===== src/rtl/nor_unit_arbiter.sv =====
// nor_unit_arbiter
//   Shares one registered NOR datapath (rsp_data = ~(a | b)) between N_REQ
//   requesters. A round-robin arbiter picks one requester per operation; a
//   two-state sequencer grants it (capturing its operands), then executes
//   and returns a tagged response. One operation per two cycles at most.
//
// Ports
//   clk        rising-edge clock
//   resetn     asynchronous active-low reset
//   req        per-requester request level, bit i = requester i
//   a_in/b_in  packed operands, slice [i*WIDTH +: WIDTH] = requester i
//   gnt        registered one-hot grant pulse (cycle after the request edge)
//   rsp_valid  registered result-valid pulse (cycle after gnt)
//   rsp_id     requester index owning rsp_data (holds until next response)
//   rsp_data   NOR result (holds until next response)
//   busy       high while an operation is in flight (the gnt cycle)
module nor_unit_arbiter #(
  parameter int N_REQ = 4,
  parameter int WIDTH = 8,
  localparam int IDW = $clog2(N_REQ)
) (
  input  logic                   clk,
  input  logic                   resetn,
  input  logic [N_REQ-1:0]       req,
  input  logic [N_REQ*WIDTH-1:0] a_in,
  input  logic [N_REQ*WIDTH-1:0] b_in,
  output logic [N_REQ-1:0]       gnt,
  output logic                   rsp_valid,
  output logic [IDW-1:0]         rsp_id,
  output logic [WIDTH-1:0]       rsp_data,
  output logic                   busy
);

  localparam logic S_IDLE = 1'b0;
  localparam logic S_EXEC = 1'b1;

  // N_REQ expressed in the width used for the wrapped scan index; IDW+1 bits
  // always hold N_REQ (e.g. 16 needs 5 bits).
  localparam logic [IDW:0] NREQ_W = (IDW+1)'(N_REQ);

  // First set request at or after ptr, wrapping modulo N_REQ.
  function automatic logic [IDW-1:0] pick_winner(input logic [N_REQ-1:0] r,
                                                 input logic [IDW-1:0]   p);
    logic [IDW-1:0] w;
    logic           found;
    logic [IDW:0]   idx;
    w     = '0;
    found = 1'b0;
    for (int k = 0; k < N_REQ; k++) begin
      idx = {1'b0, p} + (IDW+1)'(k);
      if (idx >= NREQ_W) idx = idx - NREQ_W;
      if (!found && r[idx[IDW-1:0]]) begin
        w     = idx[IDW-1:0];
        found = 1'b1;
      end
    end
    return w;
  endfunction

  function automatic logic [WIDTH-1:0] nor_op(input logic [WIDTH-1:0] a,
                                              input logic [WIDTH-1:0] b);
    return ~(a | b);
  endfunction

  logic           state;
  logic [IDW-1:0] ptr;
  logic [IDW-1:0] win;
  logic [IDW-1:0] next_ptr;
  logic [WIDTH-1:0] a_sel, b_sel;
  logic [WIDTH-1:0] a_lat_p1, b_lat_p1;
  logic [IDW-1:0]   id_p1;

  // Only the winning slice is routed, so X on other slices cannot leak.
  always_comb begin
    win   = pick_winner(req, ptr);
    a_sel = '0;
    b_sel = '0;
    for (int i = 0; i < N_REQ; i++) begin
      if (win == IDW'(i)) begin
        a_sel = a_in[i*WIDTH +: WIDTH];
        b_sel = b_in[i*WIDTH +: WIDTH];
      end
    end
    next_ptr = (win == IDW'(N_REQ-1)) ? '0 : win + IDW'(1);
  end

  always_ff @(posedge clk or negedge resetn) begin
    if (!resetn) begin
      state     <= S_IDLE;
      ptr       <= '0;
      a_lat_p1  <= '0;
      b_lat_p1  <= '0;
      id_p1     <= '0;
      gnt       <= '0;
      busy      <= 1'b0;
      rsp_valid <= 1'b0;
      rsp_id    <= '0;
      rsp_data  <= '0;
    end else begin
      gnt       <= '0;
      rsp_valid <= 1'b0;
      case (state)
        // ---- stage 1: arbitrate, grant, capture operands ----
        S_IDLE: begin
          if (|req) begin
            a_lat_p1 <= a_sel;
            b_lat_p1 <= b_sel;
            id_p1    <= win;
            gnt      <= N_REQ'(1) << win;
            busy     <= 1'b1;
            ptr      <= next_ptr;
            state    <= S_EXEC;
          end
        end
        // ---- stage 2: execute and respond; req is ignored here ----
        S_EXEC: begin
          rsp_data  <= nor_op(a_lat_p1, b_lat_p1);
          rsp_id    <= id_p1;
          rsp_valid <= 1'b1;
          busy      <= 1'b0;
          state     <= S_IDLE;
        end
        default: state <= S_IDLE;
      endcase
    end
  end

endmodule


===== config.mk =====
export PLATFORM = asap7
export DESIGN_NAME = nor_unit_arbiter
export DESIGN_NICKNAME = d
export VERILOG_FILES = /design/src/rtl/nor_unit_arbiter.sv
export SDC_FILE = /design/constraint.sdc
export NUM_CORES = 1
export LEC_CHECK = 0
export BUFFER_PORTS_ARGS = -buffer_cell BUFx2_ASAP7_75t_R
export CORE_MARGIN = 1
export CORE_UTILIZATION = 52
export CORNER = BC
export CTS_CLUSTER_SIZE = 24
export DETAILED_ROUTE_END_ITERATION = 10
export PLACE_DENSITY = 0.92
export SETUP_SLACK_MARGIN = 50.0
export SYNTH_ARGS = -nofsm -noshare
export SYNTH_HDL_FRONTEND = slang
export SYNTH_SLANG_ARGS = --single-unit

===== constraint.sdc =====
# times in ps, capacitances in fF
create_clock -name clk -period 280 [get_ports clk]
set_input_delay 56 -clock clk [delete_from_list [all_inputs] [get_ports clk]]
set_output_delay 56 -clock clk [all_outputs]
set_load 0.5 [all_outputs]

==> results_dict.tcl, run 1 <==
set metrics [dict create \
    die_w_um 10.1 \
    r2r_setup_slack_ps 60 \
    grt-ovfl-total 0 \
    setup_tns_ps 0 \
    fin_ws_ps 60.3 \
    avgViaCountPerCell 6.70 \
    hold_class "primary input to asynchronous set/reset pin" \
    cts_max_level 2 \
    hold_violations 0 \
    layout_commonest_cell "BUFx2" \
    drc 0 \
    synth_cell_type_count 19 \
    dp_hpwl_um 581 \
    grt_first_pass_wirelength_um 1160 \
    drtIter0Drc 109 \
    first_pass_iters 4 \
    status "complete, no violations" \
    final_cell_mix "BUFx2 (91), OA211x2 (41), AO21x1 (40), DFFASRHQNx1 (37), TIEHIx1 (37)" \
    multi_input_area_um2 16.3 \
    drtAntennaViolNets 0 \
    synth_area_um2 33.9 \
    worst_pin_slew_ps 125 \
    grt_pass1_vias 2574 \
    yosysTopAreaCellShare_pct 41.4 \
    ys_top_cells_by_area "DFFASRHQNx1 (41%), OA211x2 (14%), AO21x1 (10%)" \
    fin_skew_ps 3.29 \
    synth_top_area_cell "DFFASRHQNx1" \
    die-area_um2 101 \
    crit_type "flip-flop to flip-flop" \
    root_buffer "BUFx2" \
    slew_violations 0 \
    path_cells "AO21x1 > NAND2x1 > OA211x2 > AO21x1 > AO221x1" \
    fin_cells 413 \
    cts_tree "built" \
    synth_area_per_cell_um2 0.139 \
    yosysWarnings 1 \
    numClockSinks 37 \
    relSlewSlack_pct 61.0 \
    total_power_uw 981 \
    clk_pin_slew_worst_paths_ps 22 \
    p_leak_nw 18.9 \
    cp_data_required_time_ps 305 \
    ys_seq_area_share_pct 41.4 \
    p_per_area_nw_per_um2 23000 \
    grt_max_degree 38 \
    start_util_pct 54.1 \
    critPathLaunchType "flip-flop" \
    fillers 314 \
    critical_path.most_common_cell "AO21x1" \
    finalCritPeriodShare_pct 78.5 \
    die_h_um 10.1 \
    arrival_ps 244 \
    cp_slowest_stage_delay_ps 57 \
    post-place-ws_ps 42.8 \
    period_needed_ps 220 \
    cp-end-kind "flip-flop" \
    syn_inst 244 \
    whs_ps 35.3 \
    num_vias 2767 \
    cp_slowest_cell "DFFASRHQNx1" \
    ir_drop_uv 4420 \
    max_cap_viol_count 0 \
    clockBufferDepth 2 \
    numCtsBuffers 5 \
    seq_area_um2 14.0 \
    drive_above_1_share_pct 44.2 \
    max_freq_mhz 4550 \
    cp_max_fo 33 \
    dp.cells 405 \
    path_buf_inv 0 \
    highest_layer "M5" \
    gp_congestion 0.536 \
    synth-seq-cells 37 \
    m2_length_um 224 \
    final-setup-viol-count 0 \
    totalWireLength_um 708 \
    m3_length_um 326 \
    core_area_um2 62.6 \
    std_cell_rows 29 \
    numPortBuffers 85 \
    dr_wl_m4_um 108 \
    gr-usage-all-layers_pct 8.90 \
    diodes 0 \
    nets 425 \
    wl_per_cell_um 1.71 \
    rsz0062_at_grt "false" \
    area_delta_synth_final_pct 25.9 \
    crit_family "compound AO/OA/AOI/OAI gates" \
    io_pins 86 \
    insertion_delay_ps 38 \
]
cell type report:
| cell class | count | area share [%] |
|---|---|---|
| Sequential cell | 37 | 32.9 |
| Tap cell | 58 | 3.97 |
| Clock buffer | 7 | 1.44 |
| Timing Repair Buffer | 92 | 16.2 |
| Inverter | 34 | 3.52 |
| Tie cell | 37 | 3.80 |
| Multi-Input combinational cell | 148 | 38.1 |
what timing repair did:
action / 4_1_cts / 5_1_grt
endpoints found under the setup margin: 0 / 10
hold buffers: 0 / 0
setup buffers: 0 / 1
gates resized for setup: 0 / 1
cells by family after synthesis:
family | share of synthesized area (%)
AOI/OAI and AO/OA | 38.2
xor gates and xnor gates | 0.474
buffers and inverters | 10.4
DFF | 41.4
other | 0.129
and+or+nand+nor | 9.39
routing by layer:
layer | vias up | GRT usage [%]
M1 | 1068 | -
M2 | 1426 | 19.1
M3 | 224 | 16.7
M4 | 49 | 4.22
M5 | 0 | 3.89
M6 | 0 | 0
M7 | - | 0
sequential cells by signal (all words and copies together) (netlist names):
register / flops
state: 1
a_lat_p1: 8
gnt: 4
ptr: 2
rsp_id: 2
id_p1: 2
b_lat_p1: 8
rsp_data: 8
busy: 1
rsp_valid: 1
synthesized netlist by cell type:
cell type    number
AOI21x1           1
TIEHIx1           1
AND4x1            1
OR3x1             3
AO21x1           40
NAND2x1           6
DFFASRHQNx1      37
AND3x1           12
NOR2x1           10
AND2x2            3
AO221x1          17
OA21x2            5
OA31x2            7
XNOR2x2           1
BUFx2            20
INVx1            34
OA211x2          41
BUFx6f            4
OR4x1             1
where the power goes:
part	total [mW]	internal, mW	switching (mW)
sequential	0.374	0.318	0.0554
combinational	0.504	0.275	0.229
clock	0.103	0.0446	0.0585
total	0.981	0.638	0.342
worst paths after layout:
kind | cells past startpoint | endpoint | startpoint
worst max-delay path | 5 | b_lat_p1[7] | ptr[0]
worst min-delay path | 1 | rsp_data[7] | resetn
worst max register to register | 5 | b_lat_p1[7] | ptr[0]
worst min register to register | 2 | rsp_data[0] | rsp_data[0]
max in group asynchronous | 1 | ptr[0] | resetn
min in group clk | 3 | a_lat_p1[0] | a_in[8]
metrics by stage:
step	area (um2)	utilization, %
final	42.6	68.1
after global routing	42.6	68.1
after CTS	42.5	67.9
after detailed placement	41.9	66.9
after global placement	41.9	66.9
after floorplan	35.4	-
No activity file was read; power rests on OpenSTA's default activity.
==> run 2, diff against run 1 <==
clock period = 220 ps   (was 280 ps; I/O delays follow)
==> run 2 against run 1 <==
Compared with the run above: largest power group unchanged; design area rose by 4.9%; clock skew grew 1.4 ps; combinational power increased by 49%.
==> results_dict.tcl, run 2 (synthesized netlist as in run 1, its figures left out) <==
set metrics [dict create \
    core_area_um2 62.6 \
    numClockSinks 37 \
    wl_per_cell_um 1.94 \
    m3_length_um 395 \
    max_freq_mhz 4900 \
    max_cap_viol_count 0 \
    intPower_uw 875 \
    p_sw_share_pct 35.4 \
    final-setup-viol-count 0 \
    avgViaCountPerCell 7.01 \
    cp_data_required_time_ps 254 \
    status "complete, no violations" \
    hold_class "primary input to asynchronous set/reset pin" \
    arrival_ps 238 \
    layout_commonest_cell "BUFx2" \
    start_util_pct 54.1 \
    relSlewSlack_pct 62.8 \
    p_leak_nw 20.7 \
    highest_layer "M5" \
    nets 442 \
    top_regs "a_lat_p1 x8, b_lat_p1 x8, rsp_data x8" \
    die_w_um 10.1 \
    numCtsBuffers 5 \
    fin_skew_ps 4.67 \
    gr-usage-all-layers_pct 10.3 \
    seq_area_um2 14.0 \
    grt_pass1_vias 2749 \
    dp.cells 408 \
    grt_max_degree 38 \
    drive_above_1_share_pct 47.8 \
    io_pins 86 \
    grt_first_pass_wirelength_um 1320 \
    rsz0062_at_grt "true" \
    grt-ovfl-total 0 \
    clk_pin_slew_worst_paths_ps 26 \
    final_cell_mix "BUFx2 (92), OA211x2 (44), AO21x1 (40), DFFASRHQNx1 (37), TIEHIx1 (37)" \
    first_pass_iters 4 \
    die-area_um2 101 \
    p_per_area_nw_per_um2 30300 \
    drtIter0Drc 92 \
    totalWireLength_um 834 \
    cts_tree "built" \
    fin_cells 430 \
    dr_wl_m4_um 127 \
    critPathLaunchType "flip-flop" \
    fillers 322 \
    ir_drop_uv 6190 \
    gp_congestion 0.542 \
    hold_violations 0 \
    p_clk_share_pct 10.1 \
    setup_tns_ps 0 \
    seq_power_share_pct 34.6 \
    p_sw_uw 479 \
    combinationalPowerShare_pct 55.4 \
    clockBufferDepth 2 \
    cts_hold_buf 0 \
    worst_pin_slew_ps 119 \
    drtAntennaViolNets 0 \
    area_delta_synth_final_pct 32.1 \
    num_vias 3013 \
    m2_length_um 260 \
    insertion_delay_ps 39 \
    dp_hpwl_um 583 \
    drc 0 \
    cts_max_level 2 \
    std_cell_rows 29 \
    multi_input_area_um2 17.1 \
    cp_max_fo 10 \
    period_needed_ps 204 \
    cp-end-kind "flip-flop" \
    finalCritPeriodShare_pct 92.8 \
    diodes 0 \
    root_buffer "BUFx2" \
    die_h_um 10.1 \
    slew_violations 0 \
    crit_type "flip-flop to flip-flop" \
    numPortBuffers 85 \
]
-- run 2: metrics by stage --
stage	util [%]	total power [mW]	cell area [um2]	setup WS, ps	hold slack [ps]
3_3_place_gp	67.2	1.11	42.1	3.24	46.5
2_1_floorplan	-	1.02	35.5	15.0	27.1
5_1_grt	71.5	1.40	44.7	16.2	24.6
3_5_place_dp	67.2	1.12	42.1	0.0392	47.3
4_1_cts	71.0	1.34	44.5	24.5	25.3
6_report	71.5	1.35	44.7	15.8	23.5
-- run 2: what timing repair did --
item / 4_1_cts / 5_1_grt
gates resized for setup: 16 / 4
endpoints found under the setup margin: 24 / 33
setup buffers: 8 / 0
pin swaps: 1 / 13
cloned: 5 / 2
-- run 2: power groups by stage --
stage | registers, mW | logic (mW) | clock network (mW)
6_report | 0.468 | 0.750 | 0.136
5_1_grt | 0.474 | 0.781 | 0.142
4_1_cts | 0.468 | 0.733 | 0.135
3_5_place_dp | 0.484 | 0.633 | 0
3_3_place_gp | 0.482 | 0.624 | 0
2_1_floorplan | 0.468 | 0.551 | 0
-- run 2: final cells by class --
class	count	share of cell area [%]
timing repair buffer	104	18.3
clock buffer	7	1.37
multi-input combinational	153	38.2
sequential	37	31.4
inverter	34	3.39
tap	58	3.78
tie	37	3.62
-- run 2: routing by layer --
| metal | track usage [%] | vias up |
|---|---|---|
| M3 | 20.7 | 302 |
| M1 | - | 1113 |
| M6 | 0 | 0 |
| M4 | 4.54 | 53 |
| M2 | 21.5 | 1545 |
| M5 | 3.93 | 0 |
| M7 | 0 | - |
-- run 2: worst paths after layout --
path | from | to | slack, ps | cells after the start
max in group asynchronous | resetn | b_lat_p1[2] | 172 | 1
min in group clk | a_in[1] | a_lat_p1[1] | 30 | 3
hold reg to reg | busy | busy | 47 | 2
hold / removal | resetn | busy | 23 | 1
setup / recovery | ptr[0] | a_lat_p1[4] | 16 | 6
setup reg to reg | ptr[0] | a_lat_p1[4] | 16 | 6
-- run 2: worst max-delay path: stages, from the launching register on --
cell	delay, ps
DFFASRHQNx1	60
AND3x1	18
AO221x1	25
OR3x2	31
BUFx3	22
AO21x1	18
AO221x1	22
==> run 3, diff against run 2 <==
CELL_PAD_IN_SITES_DETAIL_PLACEMENT = 0   (was not set)
CELL_PAD_IN_SITES_GLOBAL_PLACEMENT = 2   (was not set)
CORE_UTILIZATION = 33   (was 52)
==> run 3 against run 2 <==
Compared with the run above: critical path depth increased by 1; first-iteration DRC count is 22% higher; flip-flop and latch count unchanged; cell count up 2.8%; core utilization is 27 points lower; design area about the same; total power down 2.0%; combinational power down 5.1%; worst setup slack better by 6.4 ps; count of clock-buffer cells in the layout down 1; worst hold slack got worse by 3.6 ps; via count fell by 4.6%; largest power group unchanged.
==> results_dict.tcl, run 3 (synthesized netlist as in run 1, its figures left out) <==
set metrics [dict create \
    status "complete, no violations" \
    p_per_area_nw_per_um2 29700 \
    start_util_pct 33.6 \
    first_pass_iters 4 \
    slew_violations 0 \
    ir_drop_uv 6100 \
    p_leak_nw 20.4 \
    drtIter0Drc 112 \
    clk_pin_slew_worst_paths_ps 27 \
    io_pins 86 \
    gr-usage-all-layers_pct 7.23 \
    finalCritPeriodShare_pct 89.9 \
    insertion_delay_ps 39 \
    die_w_um 12.1 \
    fin_skew_ps 3.66 \
    cts_max_level 2 \
    rsz0062_at_grt "true" \
    crit_type "flip-flop to flip-flop" \
    hold_class "primary input to asynchronous set/reset pin" \
    root_buffer "BUFx2" \
    drive_above_1_share_pct 46.7 \
    cts_tree "built" \
    drtAntennaViolNets 0 \
    grt_max_degree 38 \
    max_freq_mhz 5050 \
    std_cell_rows 37 \
    wl_per_cell_um 1.95 \
    num_vias 2873 \
    drc 0 \
    grt_first_pass_wirelength_um 1370 \
    worst_pin_slew_ps 123 \
    numClockSinks 37 \
    core_area_um2 101 \
    arrival_ps 233 \
    max_cap_viol_count 0 \
    fin_cells 442 \
    area_delta_synth_final_pct 32.0 \
    die-area_um2 147 \
    totalWireLength_um 863 \
    critPathLaunchType "flip-flop" \
    cp_max_fo 10 \
    cp_data_required_time_ps 255 \
    hold_violations 0 \
    numPortBuffers 85 \
    grt-ovfl-total 0 \
    final-setup-viol-count 0 \
    relSlewSlack_pct 61.6 \
    top_regs "a_lat_p1 x8, b_lat_p1 x8, rsp_data x8" \
    die_h_um 12.1 \
    gp_congestion 0.529 \
    period_needed_ps 198 \
    avgViaCountPerCell 6.50 \
    dp.cells 425 \
    final_cell_mix "BUFx2 (91), OA211x2 (42), AO21x1 (39), DFFASRHQNx1 (37), TIEHIx1 (37)" \
    final_core_util_pct 44.3 \
    layout_commonest_cell "BUFx2" \
    dp_hpwl_um 644 \
    cp-end-kind "flip-flop" \
    fillers 548 \
    nets 437 \
    numCtsBuffers 5 \
    diodes 0 \
    clockBufferDepth 2 \
    grt_pass1_vias 2780 \
    r2r_setup_slack_ps 22 \
]
[run 3: cell count changes in the layout (fill, tap and decap cells not counted), moves of 2 or more]
| cell | previous run | this run |
|---|---|---|
| BUFx3 | 12 | 9 |
| INVx1 | 32 | 34 |
| INVx2 | 2 | 0 |
| OA211x2 | 44 | 42 |
[run 3: per-stage QoR]
step	hold WS, ps	power [mW]	TNS [ps]	instance area [um2]	setup WS, ps
floorplan	27.1	1.02	0	35.5	15.0
global placement	46.9	1.13	0	42.7	0.126
detailed placement	46.8	1.13	-36.8	42.7	-4.51
CTS	23.9	1.32	0	44.6	22.7
global route	24.0	1.38	0	44.7	18.0
finish	19.9	1.33	0	44.7	22.1
[run 3: timing repair]
item,CTS,global route
resized for setup,10,1
setup buffers,4,1
endpoints found under the setup margin,24,24
pin swaps,11,2
hold buffers,0,0
cloned,4,0
[run 3: worst paths after layout]
path | from | end | depth (start not counted)
worst max register to register | ptr[1] | b_lat_p1[7] | 7
min in group clk | b_in[3] | b_lat_p1[3] | 3
worst min register to register | rsp_data[0] | rsp_data[0] | 2
worst min-delay path | resetn | rsp_data[3] | 1
max in group asynchronous | resetn | ptr[1] | 1
worst max-delay path | ptr[1] | b_lat_p1[7] | 7
[run 3: power breakdown]
| part | switching (mW) | internal, mW | leakage, nW | total (mW) |
|---|---|---|---|---|
| Clock | 0.0897 | 0.0567 | 0.484 | 0.146 |
| Combinational | 0.322 | 0.391 | 15.6 | 0.712 |
| Sequential | 0.0630 | 0.405 | 4.25 | 0.468 |
| Total | 0.474 | 0.852 | 20.4 | 1.33 |
[run 3: layout make-up]
type | count | area (um2) | share of cell area, %
Clock buffer | 6 | 0.539 | 1.21
Clock inverter | 2 | 0.160 | 0.359
Inverter | 34 | 1.49 | 3.33
Multi-Input combinational cell | 150 | 16.7 | 37.3
Sequential cell | 37 | 14.0 | 31.4
Tap cell | 74 | 2.16 | 4.83
Tie cell | 37 | 1.62 | 3.62
Timing Repair Buffer | 102 | 8.05 | 18.0
[run 3: critical path: stages, from the launching register on]
cell and delay, ps:
DFFASRHQNx1 46, BUFx6f 18, AND3x1 13, AO221x1 24
OR3x2 32, BUFx6f 19, AO21x1 17, AO221x1 22
[run 3: routing by layer]
layer | global-route usage (%) | up-vias | routed length, um
M6 | 0 | 0 | 0
M1 | - | 1097 | -
M2 | 15.9 | 1523 | 308
M3 | 14.6 | 194 | 416
M7 | 0 | - | 0
M5 | 2.83 | 0 | 54
M4 | 2.18 | 59 | 83
